**config.mk**
```make
export PLATFORM = asap7
export DESIGN_NAME = fir_run_sequencer
export DESIGN_NICKNAME = d
export VERILOG_FILES = /design/src/rtl/fir_run_sequencer.sv
export SDC_FILE = /design/constraint.sdc
export NUM_CORES = 1
export LEC_CHECK = 0
export ABC_AREA = 1
export BUFFER_PORTS_ARGS = -buffer_cell BUFx2_ASAP7_75t_R
export CAP_MARGIN = 25
export CORE_UTILIZATION = 47
export CORNER = TC
export DETAILED_ROUTE_END_ITERATION = 7
export GPL_TIMING_DRIVEN = 0
export PLACE_DENSITY_LB_ADDON = 0.3
export SKIP_LAST_GASP = 1
export SLEW_MARGIN = 20
export SYNTH_ARGS = -nofsm -noshare
export SYNTH_HDL_FRONTEND = slang
export SYNTH_SLANG_ARGS = --single-unit
```
**constraint.sdc**
```tcl
# times in ps, capacitances in fF
create_clock -name clock -period 280 [get_ports clock]
set_clock_uncertainty 5 [all_clocks]
set_input_delay 42 -clock clock [delete_from_list [all_inputs] [get_ports clock]]
set_output_delay 42 -clock clock [all_outputs]
set_load 0.5 [all_outputs]
```
**src/rtl/fir_run_sequencer.sv**
```systemverilog
// fir_run_sequencer
// Run-level controller for an n-tap FIR datapath. Each run loads LENGTH
// coefficients from a synchronous-read coefficient memory into the FIR,
// streams sampleCount samples from a valid/ready source, flushes the FIR
// with LENGTH zeros, forwards the full convolution as a valid-qualified
// stream, then stops the FIR and pulses done.
//
// Ports
//   clock, reset          rising-edge clock, synchronous active-high reset
//   start, sampleCount    run request (IDLE only) and sample count N (latched)
//   coeffAddr, coeffData  coefficient memory address / data (1-cycle latency)
//   sampleIn, sampleValid, sampleReady   sample source handshake
//   firLoadCoeff, firCoeffIn, firLoadDataFlag, firStopDataLoadFlag,
//   firDataIn, firDataOut                FIR datapath control and data
//   resultOut, resultValid               convolution result stream
//   busy, done                           run status
//
// state    | meaning
// ---------+-------------------------------------------------------------
// S_RST    | first cycle after reset, every output held at 0
// S_RESYNC | 3 cycles of FIR stop flag to return the FIR to idle
// S_IDLE   | waiting for start with a non-zero sample count
// S_COEFF  | LENGTH+2 cycles: address coefficients, feed FIR, guard cycle
// S_STREAM | accept N samples from the source, one FIR load per accept
// S_FLUSH  | LENGTH zero loads to push out the convolution tail
// S_DRAIN  | one cycle to capture the final FIR output
// S_STOP   | 2 cycles of FIR stop flag
// S_WAIT   | done pulse, back to IDLE
module fir_run_sequencer #(
  parameter int LENGTH           = 20,
  parameter int DATA_WIDTH       = 8,
  parameter int COEFF_ADDR_WIDTH = 5
) (
  input  logic                           clock,
  input  logic                           reset,
  input  logic                           start,
  input  logic [15:0]                    sampleCount,
  output logic [COEFF_ADDR_WIDTH-1:0]    coeffAddr,
  input  logic signed [DATA_WIDTH-1:0]   coeffData,
  input  logic signed [DATA_WIDTH-1:0]   sampleIn,
  input  logic                           sampleValid,
  output logic                           sampleReady,
  output logic                           firLoadCoeff,
  output logic signed [DATA_WIDTH-1:0]   firCoeffIn,
  output logic                           firLoadDataFlag,
  output logic                           firStopDataLoadFlag,
  output logic signed [DATA_WIDTH-1:0]   firDataIn,
  input  logic signed [3*DATA_WIDTH-1:0] firDataOut,
  output logic signed [3*DATA_WIDTH-1:0] resultOut,
  output logic                           resultValid,
  output logic                           busy,
  output logic                           done
);

  // The tap counter must reach LENGTH+1 for the coefficient phase.
  localparam int TAP_W = $clog2(LENGTH + 2);
  typedef logic [TAP_W-1:0] tap_t;

  localparam tap_t TAP_COEFF  = tap_t'(LENGTH + 1);
  localparam tap_t TAP_FLUSH  = tap_t'(LENGTH - 1);
  localparam tap_t TAP_LAST   = tap_t'(LENGTH - 1);
  localparam tap_t TAP_RESYNC = tap_t'(2);
  localparam tap_t TAP_STOP   = tap_t'(1);

  typedef enum logic [3:0] {
    S_RST,
    S_RESYNC,
    S_IDLE,
    S_COEFF,
    S_STREAM,
    S_FLUSH,
    S_DRAIN,
    S_STOP,
    S_WAIT
  } state_t;

  state_t      state, state_nxt;
  tap_t        tap_cnt, tap_nxt;
  logic [15:0] sample_cnt, sample_nxt;
  logic        seen_load, seen_load_nxt;
  logic        result_valid, result_valid_nxt;
  logic        load;
  tap_t        coeff_idx;

  always_ff @(posedge clock) begin
    if (reset) begin
      state        <= S_RST;
      tap_cnt      <= '0;
      sample_cnt   <= '0;
      seen_load    <= 1'b0;
      result_valid <= 1'b0;
    end else begin
      state        <= state_nxt;
      tap_cnt      <= tap_nxt;
      sample_cnt   <= sample_nxt;
      seen_load    <= seen_load_nxt;
      result_valid <= result_valid_nxt;
    end
  end

  always_comb begin
    state_nxt           = state;
    tap_nxt             = tap_cnt;
    sample_nxt          = sample_cnt;
    load                = 1'b0;
    coeff_idx           = '0;
    sampleReady         = 1'b0;
    firLoadCoeff        = 1'b0;
    firCoeffIn          = '0;
    firStopDataLoadFlag = 1'b0;
    firDataIn           = '0;
    busy                = 1'b0;
    done                = 1'b0;

    case (state)
      S_RST: begin
        state_nxt = S_RESYNC;
        tap_nxt   = TAP_RESYNC;
      end

      S_RESYNC: begin
        busy                = 1'b1;
        firStopDataLoadFlag = 1'b1;
        if (tap_cnt == '0) state_nxt = S_IDLE;
        else               tap_nxt   = tap_cnt - tap_t'(1);
      end

      S_IDLE: begin
        if (start && (sampleCount != 16'd0)) begin
          state_nxt  = S_COEFF;
          sample_nxt = sampleCount;
          tap_nxt    = TAP_COEFF;
        end
      end

      S_COEFF: begin
        busy         = 1'b1;
        firLoadCoeff = (tap_cnt == TAP_COEFF);
        // Cycle c_k has tap_cnt = LENGTH+1-k. Past the last address the
        // address is parked on LENGTH-1 so the memory keeps presenting the
        // final coefficient through the guard cycle.
        if (tap_cnt >= tap_t'(2)) coeff_idx = TAP_COEFF - tap_cnt;
        else                      coeff_idx = TAP_LAST;
        // The memory's own output register supplies the one-cycle alignment.
        if (tap_cnt != TAP_COEFF) firCoeffIn = coeffData;
        if (tap_cnt == '0) state_nxt = S_STREAM;
        else               tap_nxt   = tap_cnt - tap_t'(1);
      end

      S_STREAM: begin
        busy        = 1'b1;
        sampleReady = 1'b1;
        if (sampleValid) begin
          load       = 1'b1;
          firDataIn  = sampleIn;
          sample_nxt = sample_cnt - 16'd1;
          if (sample_cnt == 16'd1) begin
            state_nxt = S_FLUSH;
            tap_nxt   = TAP_FLUSH;
          end
        end
      end

      S_FLUSH: begin
        busy = 1'b1;
        load = 1'b1;
        if (tap_cnt == '0) state_nxt = S_DRAIN;
        else               tap_nxt   = tap_cnt - tap_t'(1);
      end

      S_DRAIN: begin
        busy      = 1'b1;
        state_nxt = S_STOP;
        tap_nxt   = TAP_STOP;
      end

      S_STOP: begin
        busy                = 1'b1;
        firStopDataLoadFlag = 1'b1;
        if (tap_cnt == '0) state_nxt = S_WAIT;
        else               tap_nxt   = tap_cnt - tap_t'(1);
      end

      S_WAIT: begin
        busy      = 1'b1;
        done      = 1'b1;
        state_nxt = S_IDLE;
      end

      default: begin
        state_nxt = S_RST;
      end
    endcase

    coeffAddr       = COEFF_ADDR_WIDTH'(coeff_idx);
    firLoadDataFlag = load;

    // The FIR output after the first load of a run reflects an empty
    // history, so only loads after the first produce a result.
    result_valid_nxt = load && seen_load;
    seen_load_nxt    = (state == S_IDLE) ? 1'b0 : (seen_load | load);
  end

  assign resultValid = result_valid;
  assign resultOut   = result_valid ? firDataOut : '0;

endmodule

```
==> results of run 1 <==
per-stage QoR:
stage | power (mW) | util [%] | setup slack [ps]
finish | 1.196 | 71.24 | -39.65
global route | 1.239 | 71.24 | -47.92
CTS | 1.133 | 68.64 | -33.35
detailed placement | 0.9336 | 60.30 | -41.79
global placement | 0.9274 | 60.30 | -39.08
floorplan | 0.8392 | - | -1.355
worst register-to-register path, delay by kind of cell (launching register included):
family                 cells  stage delay, ps
and+or+nand+nor            1              42
DFF                        1              73
AOI/OAI and AO/OA          4              70
buffers and inverters      5              95
kinds of logic after synthesis:
kind of cell	synth area share, %
DFF	20.42
buffers and inverters	8.809
AOI/OAI and AO/OA	24.91
xor gates and xnor gates	2.911
and+or+nand+nor	42.95
sequential cells by signal (all words and copies together) (netlist names):
signal,flops
sample_cnt,16
tap_cnt,5
state,4
resultValid,1
seen_load,1
cell type report:
| class | count | area, um^2 |
|---|---|---|
| well taps | 66 | 1.925 |
| repair buffers | 164 | 14.42 |
| fillers | 424 | 23.11 |
| inverters | 40 | 2.070 |
| flip-flops and latches | 27 | 7.917 |
| multi-input cells | 272 | 28.71 |
| clock buffers | 4 | 0.2916 |
| plain buffers | 15 | 1.910 |
final timing paths:
| kind | end | depth (start not counted) | slack, ps | startpoint |
|---|---|---|---|---|
| min reg2reg | resultValid$_SDFF_PP0_ | 2 | 54 | seen_load$_SDFF_PP0_ |
| max reg2reg | sample_cnt[5]$_SDFFE_PP0P_ | 10 | -21 | state[2]$_SDFFE_PP0P_ |
| min | sample_cnt[10]$_SDFFE_PP0P_ | 3 | 6 | reset |
| max | busy | 7 | -40 | state[3]$_SDFFE_PP0P_ |
power by group through the flow:
stage | sequential (mW) | clock, mW | combinational, mW
finish | 0.220 | 0.0513 | 0.924
global route | 0.223 | 0.0550 | 0.961
CTS | 0.220 | 0.0509 | 0.862
detailed placement | 0.237 | 0 | 0.697
global placement | 0.236 | 0 | 0.692
floorplan | 0.230 | 0 | 0.609
layout by cell type (no fill, tap or decap), drive strengths merged, types with 3 or more instances in the layout:
cell type	instances
AND3	23
DFFHQN	27
NAND2	39
NAND3	12
OA21	13
AO21	21
XOR2	6
INV	40
OR3	4
AOI21	29
OA211	3
AND2	42
BUF	183
NOR2	50
AND4	3
OAI21	22
layer usage:
metal  vias to the layer above  global-route usage [%]  part of all wire, %
M5                           0                   3.003                  4.4
M3                         228                   22.75                   53
M2                        1859                   20.43                   35
M1                        1482                       -                    -
M4                          71                   2.365                  7.9
M6                           0                       0                    0
M7                           -                       0                    0
timing repair:
item / in CTS / in global routing
cloned: 2 / 1
setup buffers: 41 / 15
pin swaps: 13 / 24
setup endpoints to repair: 50 / 51
resized for setup: 72 / 30
==> flow_summary.json, run 1 <==
{
  "status": "finished, violations left",
  "violations": "negative setup slack",
  "grt_pass1_vias": 3584,
  "clk_latency_ps": 53,
  "timing_hold_violations_final": 0,
  "synth_area_um2": 38.56,
  "port_buffers": 109,
  "p_clk_share_pct": 4.3,
  "io-pin-count": 112,
  "end_kind": "output pin",
  "fp.dieH_um": 11.06,
  "synth_cells": 355,
  "cap_violations": 0,
  "ys.flop_type": "DFFHQNx1",
  "cts_buffers": 3,
  "fin_crit_ps": 319.6,
  "swShare_pct": 45.99,
  "ir_worst_vdd_uv": 6436,
  "critical_path_required_ps": 233,
  "dp_hpwl_um": 743,
  "syn_avg_cell_area_um2": 0.1086,
  "grt_pass1_wl_um": 1623,
  "wl_m2_um": 366,
  "critical-path-slowest-cell": "DFFHQNx2",
  "path_delay_family": "flip-flops",
  "dr_total_vias": 3640,
  "cts_tree": "done",
  "drive_above_1_share_pct": 53.26,
  "initial_core_util_pct": 48.00,
  "hold_buffers": 0,
  "rows": 33,
  "async_reset_ff_share_pct": 0,
  "via_per_inst": 6.190,
  "globalplace.congestion": 0.5609,
  "instances_no_fill": 588,
  "p_seq_share_pct": 18.4,
  "yosys_warnings": 1,
  "fin_hold_ws_ps": 6.122,
  "power.switching_mw": 0.5499,
  "dr_wl_m3_um": 553,
  "final_area_um2": 57.24,
  "antenna_cells": 0,
  "cts_buffer_depth": 2,
  "clk_pin_slew_ps": 49,
  "dieArea_um2": 122.3,
  "relSlewSlack_pct": 77.96,
  "die_x_um": 11.06,
  "powerDensity_mw_per_mm2": 20890,
  "finalNetCount": 583,
  "worstPathCellList": "BUFx6f, AND2x4, AND2x4, INVx4, OAI21x1, OR3x1, BUFx3",
  "ys_seq_area_share_pct": 20.42,
  "ys_seq_elements": 27,
  "yosys.area.top_type": "DFFHQNx1",
  "cp_max_fo": 6,
  "crit_buf_inv": 3,
  "dr.pass1.iters": 4,
  "cellLeakagePower_nw": 64.74,
  "syn_nets": 415,
  "drc_errors": 0,
  "grt_max_degree": 15,
  "cts_sinks": 27,
  "criticalPathCategory": "reg2out",
  "ys_top_cells_by_count": "NOR2x1 (47), AND2x2 (41), NAND2x1 (38)",
  "wl_per_cell_um": 1.784,
  "ys_types": 29,
  "hp-class": "in2reg",
  "core-area_um2": 80.35,
  "max_stage_delay_ps": 77,
  "grt_overflow_total": 0,
  "htreeDepth": 1,
  "max_freq_ghz": 3.128,
  "placed_area_um2": 48.45,
  "syn2layout_area_growth_pct": 48.43,
  "tns_ps": -898.0,
  "dp_cells": 530,
  "critPathMostFrequentCell": "AND2x4",
  "drtIter0Drc": 73,
  "setup-violations-final": 46,
  "drt_wl_total_um": 1049,
  "wl_m4_um": 83,
  "rsz0062_at_grt": "true",
  "period_share_pct": 114.2,
  "drv_slew": 0,
  "start_kind": "flip-flop",
  "synth.area.top_cells": "DFFHQNx1 (20%), NOR2x1 (11%), AND2x2 (9.3%)",
  "antenna_left": 0,
  "yosysMostFrequentCell": "NOR2x1",
  "power_frac_comb_pct": 77.3,
  "worst_slack_ps": -39.65,
  "internal-power_mw": 0.6457,
  "track_usage_pct": 10.09,
  "worst_ep_arrival_time_ps": 273,
  "cts-root-buf": "BUFx2",
  "synth_top_area_share_pct": 20.42,
  "worst_pin_slew_ps": 70.53
}
(Power assumes the default switching activity.)
==> run 2: changes to the inputs <==
Settings changed: TNS_END_PERCENT set to 5.
==> run 2 against run 1 <==
Effect of this change:
- the run still ends with negative setup slack unresolved
- via count is 6.6% lower
- die area is the same
- first-iteration DRC count fell by 6.8%
- hold slack hardly changed
- maximum frequency up 0.81%
- design area decreased by 9.1%
- sequential power hardly changed
- register-to-register slack worse by 15 ps
- clock power down 1%
- wire length fell by 9.2%
- largest cell class unchanged
==> flow_summary.json, run 2 (same netlist as run 1, synthesis figures left out) <==
{
  "status": "finished, violations left",
  "violations": "negative setup slack",
  "powerDensity_mw_per_mm2": 20230,
  "cts_buffers": 3,
  "r2r_end": "tap_cnt[0]$_SDFFE_PP0P_",
  "largest_reg_flops": 16,
  "ir_worst_vdd_uv": 6156,
  "holdPathStages": 3,
  "tns_ps": -1298,
  "relSlewSlack_pct": 74.58,
  "max_freq_ghz": 3.154,
  "antenna_cells": 0,
  "cts_sinks": 27,
  "top_layer": "M5",
  "cts_tree": "done",
  "cap_violations": 0,
  "wl_m4_um": 73,
  "grt_pass1_vias": 3438,
  "via_per_inst": 6.091,
  "period_share_pct": 113.2,
  "timing_hold_violations_final": 0,
  "setup-violations-final": 52,
  "drtIter0Drc": 68,
  "finalNetCount": 553,
  "die_x_um": 11.06,
  "worst_pin_slew_ps": 81.33,
  "worstPathCellList": "INVx3, NOR2x2, BUFx6f, AND2x4, AO21x1, OR3x1, BUFx3",
  "cp_max_fo": 3,
  "worst_slack_ps": -37.08,
  "rr_worst_depth": 11,
  "dr_wl_m3_um": 485,
  "wl_m2_um": 347,
  "critical_path_required_ps": 233,
  "grt_overflow_total": 0,
  "fin_hold_ws_ps": 6.094,
  "dieArea_um2": 122.3,
  "top_regs": "sample_cnt (16), tap_cnt (5), state (4)",
  "clk_latency_ps": 53,
  "drc_errors": 0,
  "antenna_left": 0,
  "clk_pin_slew_ps": 48,
  "critical-path-slowest-cell": "DFFHQNx2",
  "wl_per_cell_um": 1.708,
  "track_usage_pct": 9.554,
  "port_buffers": 109,
  "ff2ff_setup_slack_ps": -36,
  "start_kind": "flip-flop",
  "cts-root-buf": "BUFx2",
  "initial_core_util_pct": 48.00,
  "finish.utilization_pct": 64.73,
  "grt_max_degree": 15,
  "regArea_um2": 7.917,
  "fp.dieH_um": 11.06,
  "cellLeakagePower_nw": 53.74,
  "rows": 33,
  "drt_wl_total_um": 953,
  "largest_register": "sample_cnt",
  "min_from": "reset",
  "drive_above_1_share_pct": 47.15,
  "core-area_um2": 80.35,
  "criticalPathCategory": "reg2out",
  "grt_pass1_wl_um": 1547,
  "dr_total_vias": 3399,
  "htreeDepth": 1,
  "globalplace.congestion": 0.5609,
  "hp-class": "in2reg",
  "fin_crit_ps": 317.1,
  "fill_cells": 465,
  "layout_commonest_cell": "BUFx2",
  "dr.pass1.iters": 2,
  "layout_common_cells": "BUFx2 (121), NOR2x1 (47), NAND2x1 (38)",
  "multi_input_area_um2": 27.53,
  "cts_buffer_depth": 2,
  "worst_ep_arrival_time_ps": 270,
  "max_stage_delay_ps": 77,
  "io-pin-count": 112,
  "reg2reg_from": "state[3]$_SDFFE_PP0P_",
  "drv_slew": 0,
  "holdPathEnd": "sample_cnt[10]$_SDFFE_PP0P_",
  "syn2layout_area_growth_pct": 34.86,
  "end_kind": "output pin",
  "dp_hpwl_um": 743,
  "rsz0062_at_grt": "true"
}
## run 2: changes by cell type in the layout (fill, tap and decap cells not counted), sizes merged
| cell | change |
|---|---|
| NOR2 | -1 |
| BUF | -29 |
## run 2: stage by stage
stage | setup slack, ps | cells | cell area [um^2] | power, mW
after floorplan | -1.355 | 355 | 38.58 | 0.8392
final | -37.08 | 558 | 52.01 | 1.052
after global routing | -45.28 | 558 | 52.01 | 1.094
after CTS | -34.20 | 555 | 51.70 | 1.042
after detailed placement | -41.79 | 530 | 48.45 | 0.9336
after global placement | -39.08 | 530 | 48.45 | 0.9274
## run 2: worst max-delay path: cells and delay by family (launching register included)
kind                   cells  cell delay (ps)
DFF                        1               77
and+or+nand+nor            3               61
buffers and inverters      3               55
AOI/OAI and AO/OA          1               24
## run 2: timing repair
| item | in CTS | in global routing |
|---|---|---|
| hold buffers | 0 | 0 |
| setup buffers | 20 | 3 |
| endpoints found under the setup margin | 50 | 52 |
| cloned | 1 | 0 |
| gates resized for setup | 29 | 2 |
| pin swaps | 5 | 3 |
## run 2: how the worst max path moves through the flow
| stage | start | end | slack [ps] | depth (start not counted) |
|---|---|---|---|---|
| 3_3_place_gp | state[3]$_SDFFE_PP0P_ | firDataIn[3] | -39 | 7 |
| 2_1_floorplan | state[0]$_SDFFE_PP0P_ | sample_cnt[5]$_SDFFE_PP0P_ | -1 | 9 |
| 3_5_place_dp | state[3]$_SDFFE_PP0P_ | firDataIn[1] | -42 | 7 |
| 4_1_cts | state[3]$_SDFFE_PP0P_ | busy | -34 | 7 |
| 6_report | state[3]$_SDFFE_PP0P_ | busy | -37 | 7 |
| 5_1_grt | state[1]$_SDFFE_PP0P_ | busy | -45 | 6 |
## run 2: layer usage
metal  track usage [%]  vias up
M6                   0        0
M4               2.234       73
M5               2.969        0
M1                   -     1423
M3               20.80      194
M2               20.11     1709
M7                   0        -
## run 2: cell type report
cell class | instances | area share, %
plain buffers | 17 | 3.981
inverters | 40 | 3.645
flip-flops and latches | 27 | 15.22
repair buffers | 133 | 19.96
multi-input cells | 271 | 52.93
clock buffers | 4 | 0.5607
well taps | 66 | 3.701
## run 2: report_power, final
| group | total [mW] | switching [mW] | internal, mW |
|---|---|---|---|
| Combinational | 0.778 | 0.425 | 0.353 |
| Clock | 0.0506 | 0.0359 | 0.0147 |
| Sequential | 0.223 | 0.0417 | 0.181 |
==> run 3: changes to the inputs <==
Settings changed: CELL_PAD_IN_SITES_DETAIL_PLACEMENT set to 0, CELL_PAD_IN_SITES_GLOBAL_PLACEMENT set to 2, CORE_UTILIZATION 47 to 27, CTS_CLUSTER_DIAMETER set to 15, HOLD_SLACK_MARGIN set to 15.0.
==> run 3 against run 2 <==
Effect of this change:
- the run still ends with negative setup slack unresolved
- global-route usage shrank 3.5 points
- via count shrank 3.7%
- hold slack gained 9.0 ps
==> flow_summary.json, run 3 (same netlist as run 1, synthesis figures left out) <==
{
  "status": "finished, violations left",
  "violations": "negative setup slack",
  "largest_register": "sample_cnt",
  "fill_cells": 738,
  "layout_commonest_cell": "BUFx2",
  "wl_per_cell_um": 1.695,
  "finalNetCount": 548,
  "clk_latency_ps": 57,
  "htreeDepth": 1,
  "layout_common_cells": "BUFx2 (119), NOR2x1 (47), NAND2x1 (38)",
  "path_delay_family": "flip-flops",
  "setup-violations-final": 42,
  "critical-path-slowest-cell": "DFFHQNx2",
  "cts_buffers": 3,
  "cp_max_fo": 4,
  "core-area_um2": 137.9,
  "top_regs": "sample_cnt (16), tap_cnt (5), state (4)",
  "worst_slack_ps": -36.66,
  "cellLeakagePower_nw": 52.18,
  "worst_ep_arrival_time_ps": 270,
  "timing_hold_violations_final": 0,
  "period_share_pct": 113.1,
  "track_usage_pct": 6.077,
  "drt_wl_total_um": 971,
  "cts-root-buf": "BUFx4",
  "largest_reg_flops": 16,
  "tns_ps": -986.3,
  "drtIter0Drc": 24,
  "dp_hpwl_um": 798,
  "port_buffers": 109,
  "start_kind": "flip-flop",
  "rows": 43,
  "worstPathCellList": "INVx3, NOR2x2, BUFx3, AND2x4, AO21x1, OR3x1, BUFx3",
  "cap_violations": 0,
  "dieArea_um2": 194.6,
  "ir_worst_vdd_uv": 4812,
  "critPathMostFrequentCell": "BUFx3",
  "drive_above_1_share_pct": 46.20,
  "max_stage_delay_ps": 72,
  "io-pin-count": 112,
  "antenna_left": 0,
  "powerDensity_mw_per_mm2": 20370,
  "cts_sinks": 27,
  "wl_m4_um": 65,
  "dp_slack_ps": -42.62,
  "grt_max_degree": 16,
  "dr_total_vias": 3273,
  "drc_errors": 0,
  "dp_cells": 550,
  "antenna_cells": 0,
  "finish.utilization_pct": 37.73,
  "cts_buffer_depth": 2,
  "syn2layout_area_growth_pct": 34.93,
  "hp-class": "in2reg",
  "via_per_inst": 5.712,
  "end_kind": "output pin",
  "critical_path_required_ps": 233,
  "criticalPathCategory": "reg2out",
  "worst_pin_slew_ps": 82.52,
  "cts_tree": "done",
  "grt_pass1_wl_um": 1537,
  "wl_m2_um": 390,
  "final_area_um2": 52.04,
  "fp.dieH_um": 13.95,
  "placed_area_um2": 49.03,
  "clk_pin_slew_ps": 32,
  "dr_wl_m3_um": 457,
  "relSlewSlack_pct": 74.21,
  "dr.pass1.iters": 3,
  "grt_overflow_total": 0,
  "globalplace.congestion": 0.5232,
  "instances_no_fill": 573,
  "grt_pass1_vias": 3249,
  "initial_core_util_pct": 27.96,
  "drv_slew": 0,
  "max_freq_ghz": 3.158,
  "fin_crit_ps": 316.7,
  "die_x_um": 13.95,
  "rsz0062_at_grt": "true",
  "crit_buf_inv": 3
}
==> run 3: cell count changes in the layout (fill, tap and decap cells not counted) <==
cell,previous run,this run
INVx1,34,35
DFFHQNx2,3,2
BUFx2,121,119
BUFx12f,3,2
INVx2,3,2
BUFx6f,8,7
BUFx4f,1,0
DFFHQNx1,24,25
BUFx4,1,3
BUFx3,20,17
BUFx10,0,1
==> run 3: tightest hold or removal path: cells and delay by family <==
family                 cells  cell delay, ps
and+or+nand+nor            1              11
buffers and inverters      1              17
AOI/OAI and AO/OA          2              25
==> run 3: what timing repair did <==
item | 4_1_cts | 5_1_grt
hold endpoints to repair | 2 | 0
endpoints found under the setup margin | 50 | 52
gates cloned | 0 | 0
resized for setup | 21 | 2
hold buffers | 1 | 0
setup buffers | 18 | 1
pin swaps | 3 | 1
==> run 3: layout make-up <==
| class | instances | area (um^2) | area share, % |
|---|---|---|---|
| plain buffers | 16 | 1.779 | 3.418 |
| clock buffers | 4 | 0.5103 | 0.9807 |
| inverters | 40 | 1.881 | 3.614 |
| multi-input cells | 271 | 27.53 | 52.90 |
| flip-flops and latches | 27 | 7.902 | 15.19 |
| well taps | 86 | 2.508 | 4.819 |
| repair buffers | 129 | 9.929 | 19.08 |
==> run 3: where the power goes <==
part,switching (mW),total [mW],internal [mW]
clock,0.0384,0.0731,0.0346
combinational,0.419,0.765,0.346
sequential,0.0405,0.222,0.181
==> run 3: metal layers <==
layer	track usage, %	part of all wire (%)	vias up
M2	13.32	40	1651
M5	2.173	6.0	0
M4	1.715	6.7	62
M6	0	0	0
M1	-	-	1413
M3	12.30	47	147
M7	0	0	-
==> run 3: final timing paths <==
kind | startpoint | end | slack, ps | depth (start not counted)
max | state[3]$_SDFFE_PP0P_ | busy | -37 | 7
min | sampleCount[0] | sample_cnt[0]$_SDFFE_PP0P_ | 15 | 4
max reg2reg | state[2]$_SDFFE_PP0P_ | sample_cnt[5]$_SDFFE_PP0P_ | -31 | 11
min reg2reg | seen_load$_SDFF_PP0_ | resultValid$_SDFF_PP0_ | 54 | 2
==> run 3: stage by stage <==
step	total power [mW]	hold WS (ps)
after floorplan	0.8392	53.37
after global placement	0.9397	54.81
after detailed placement	0.9396	54.89
after CTS	1.066	16.22
after global routing	1.112	18.56
final	1.060	15.09
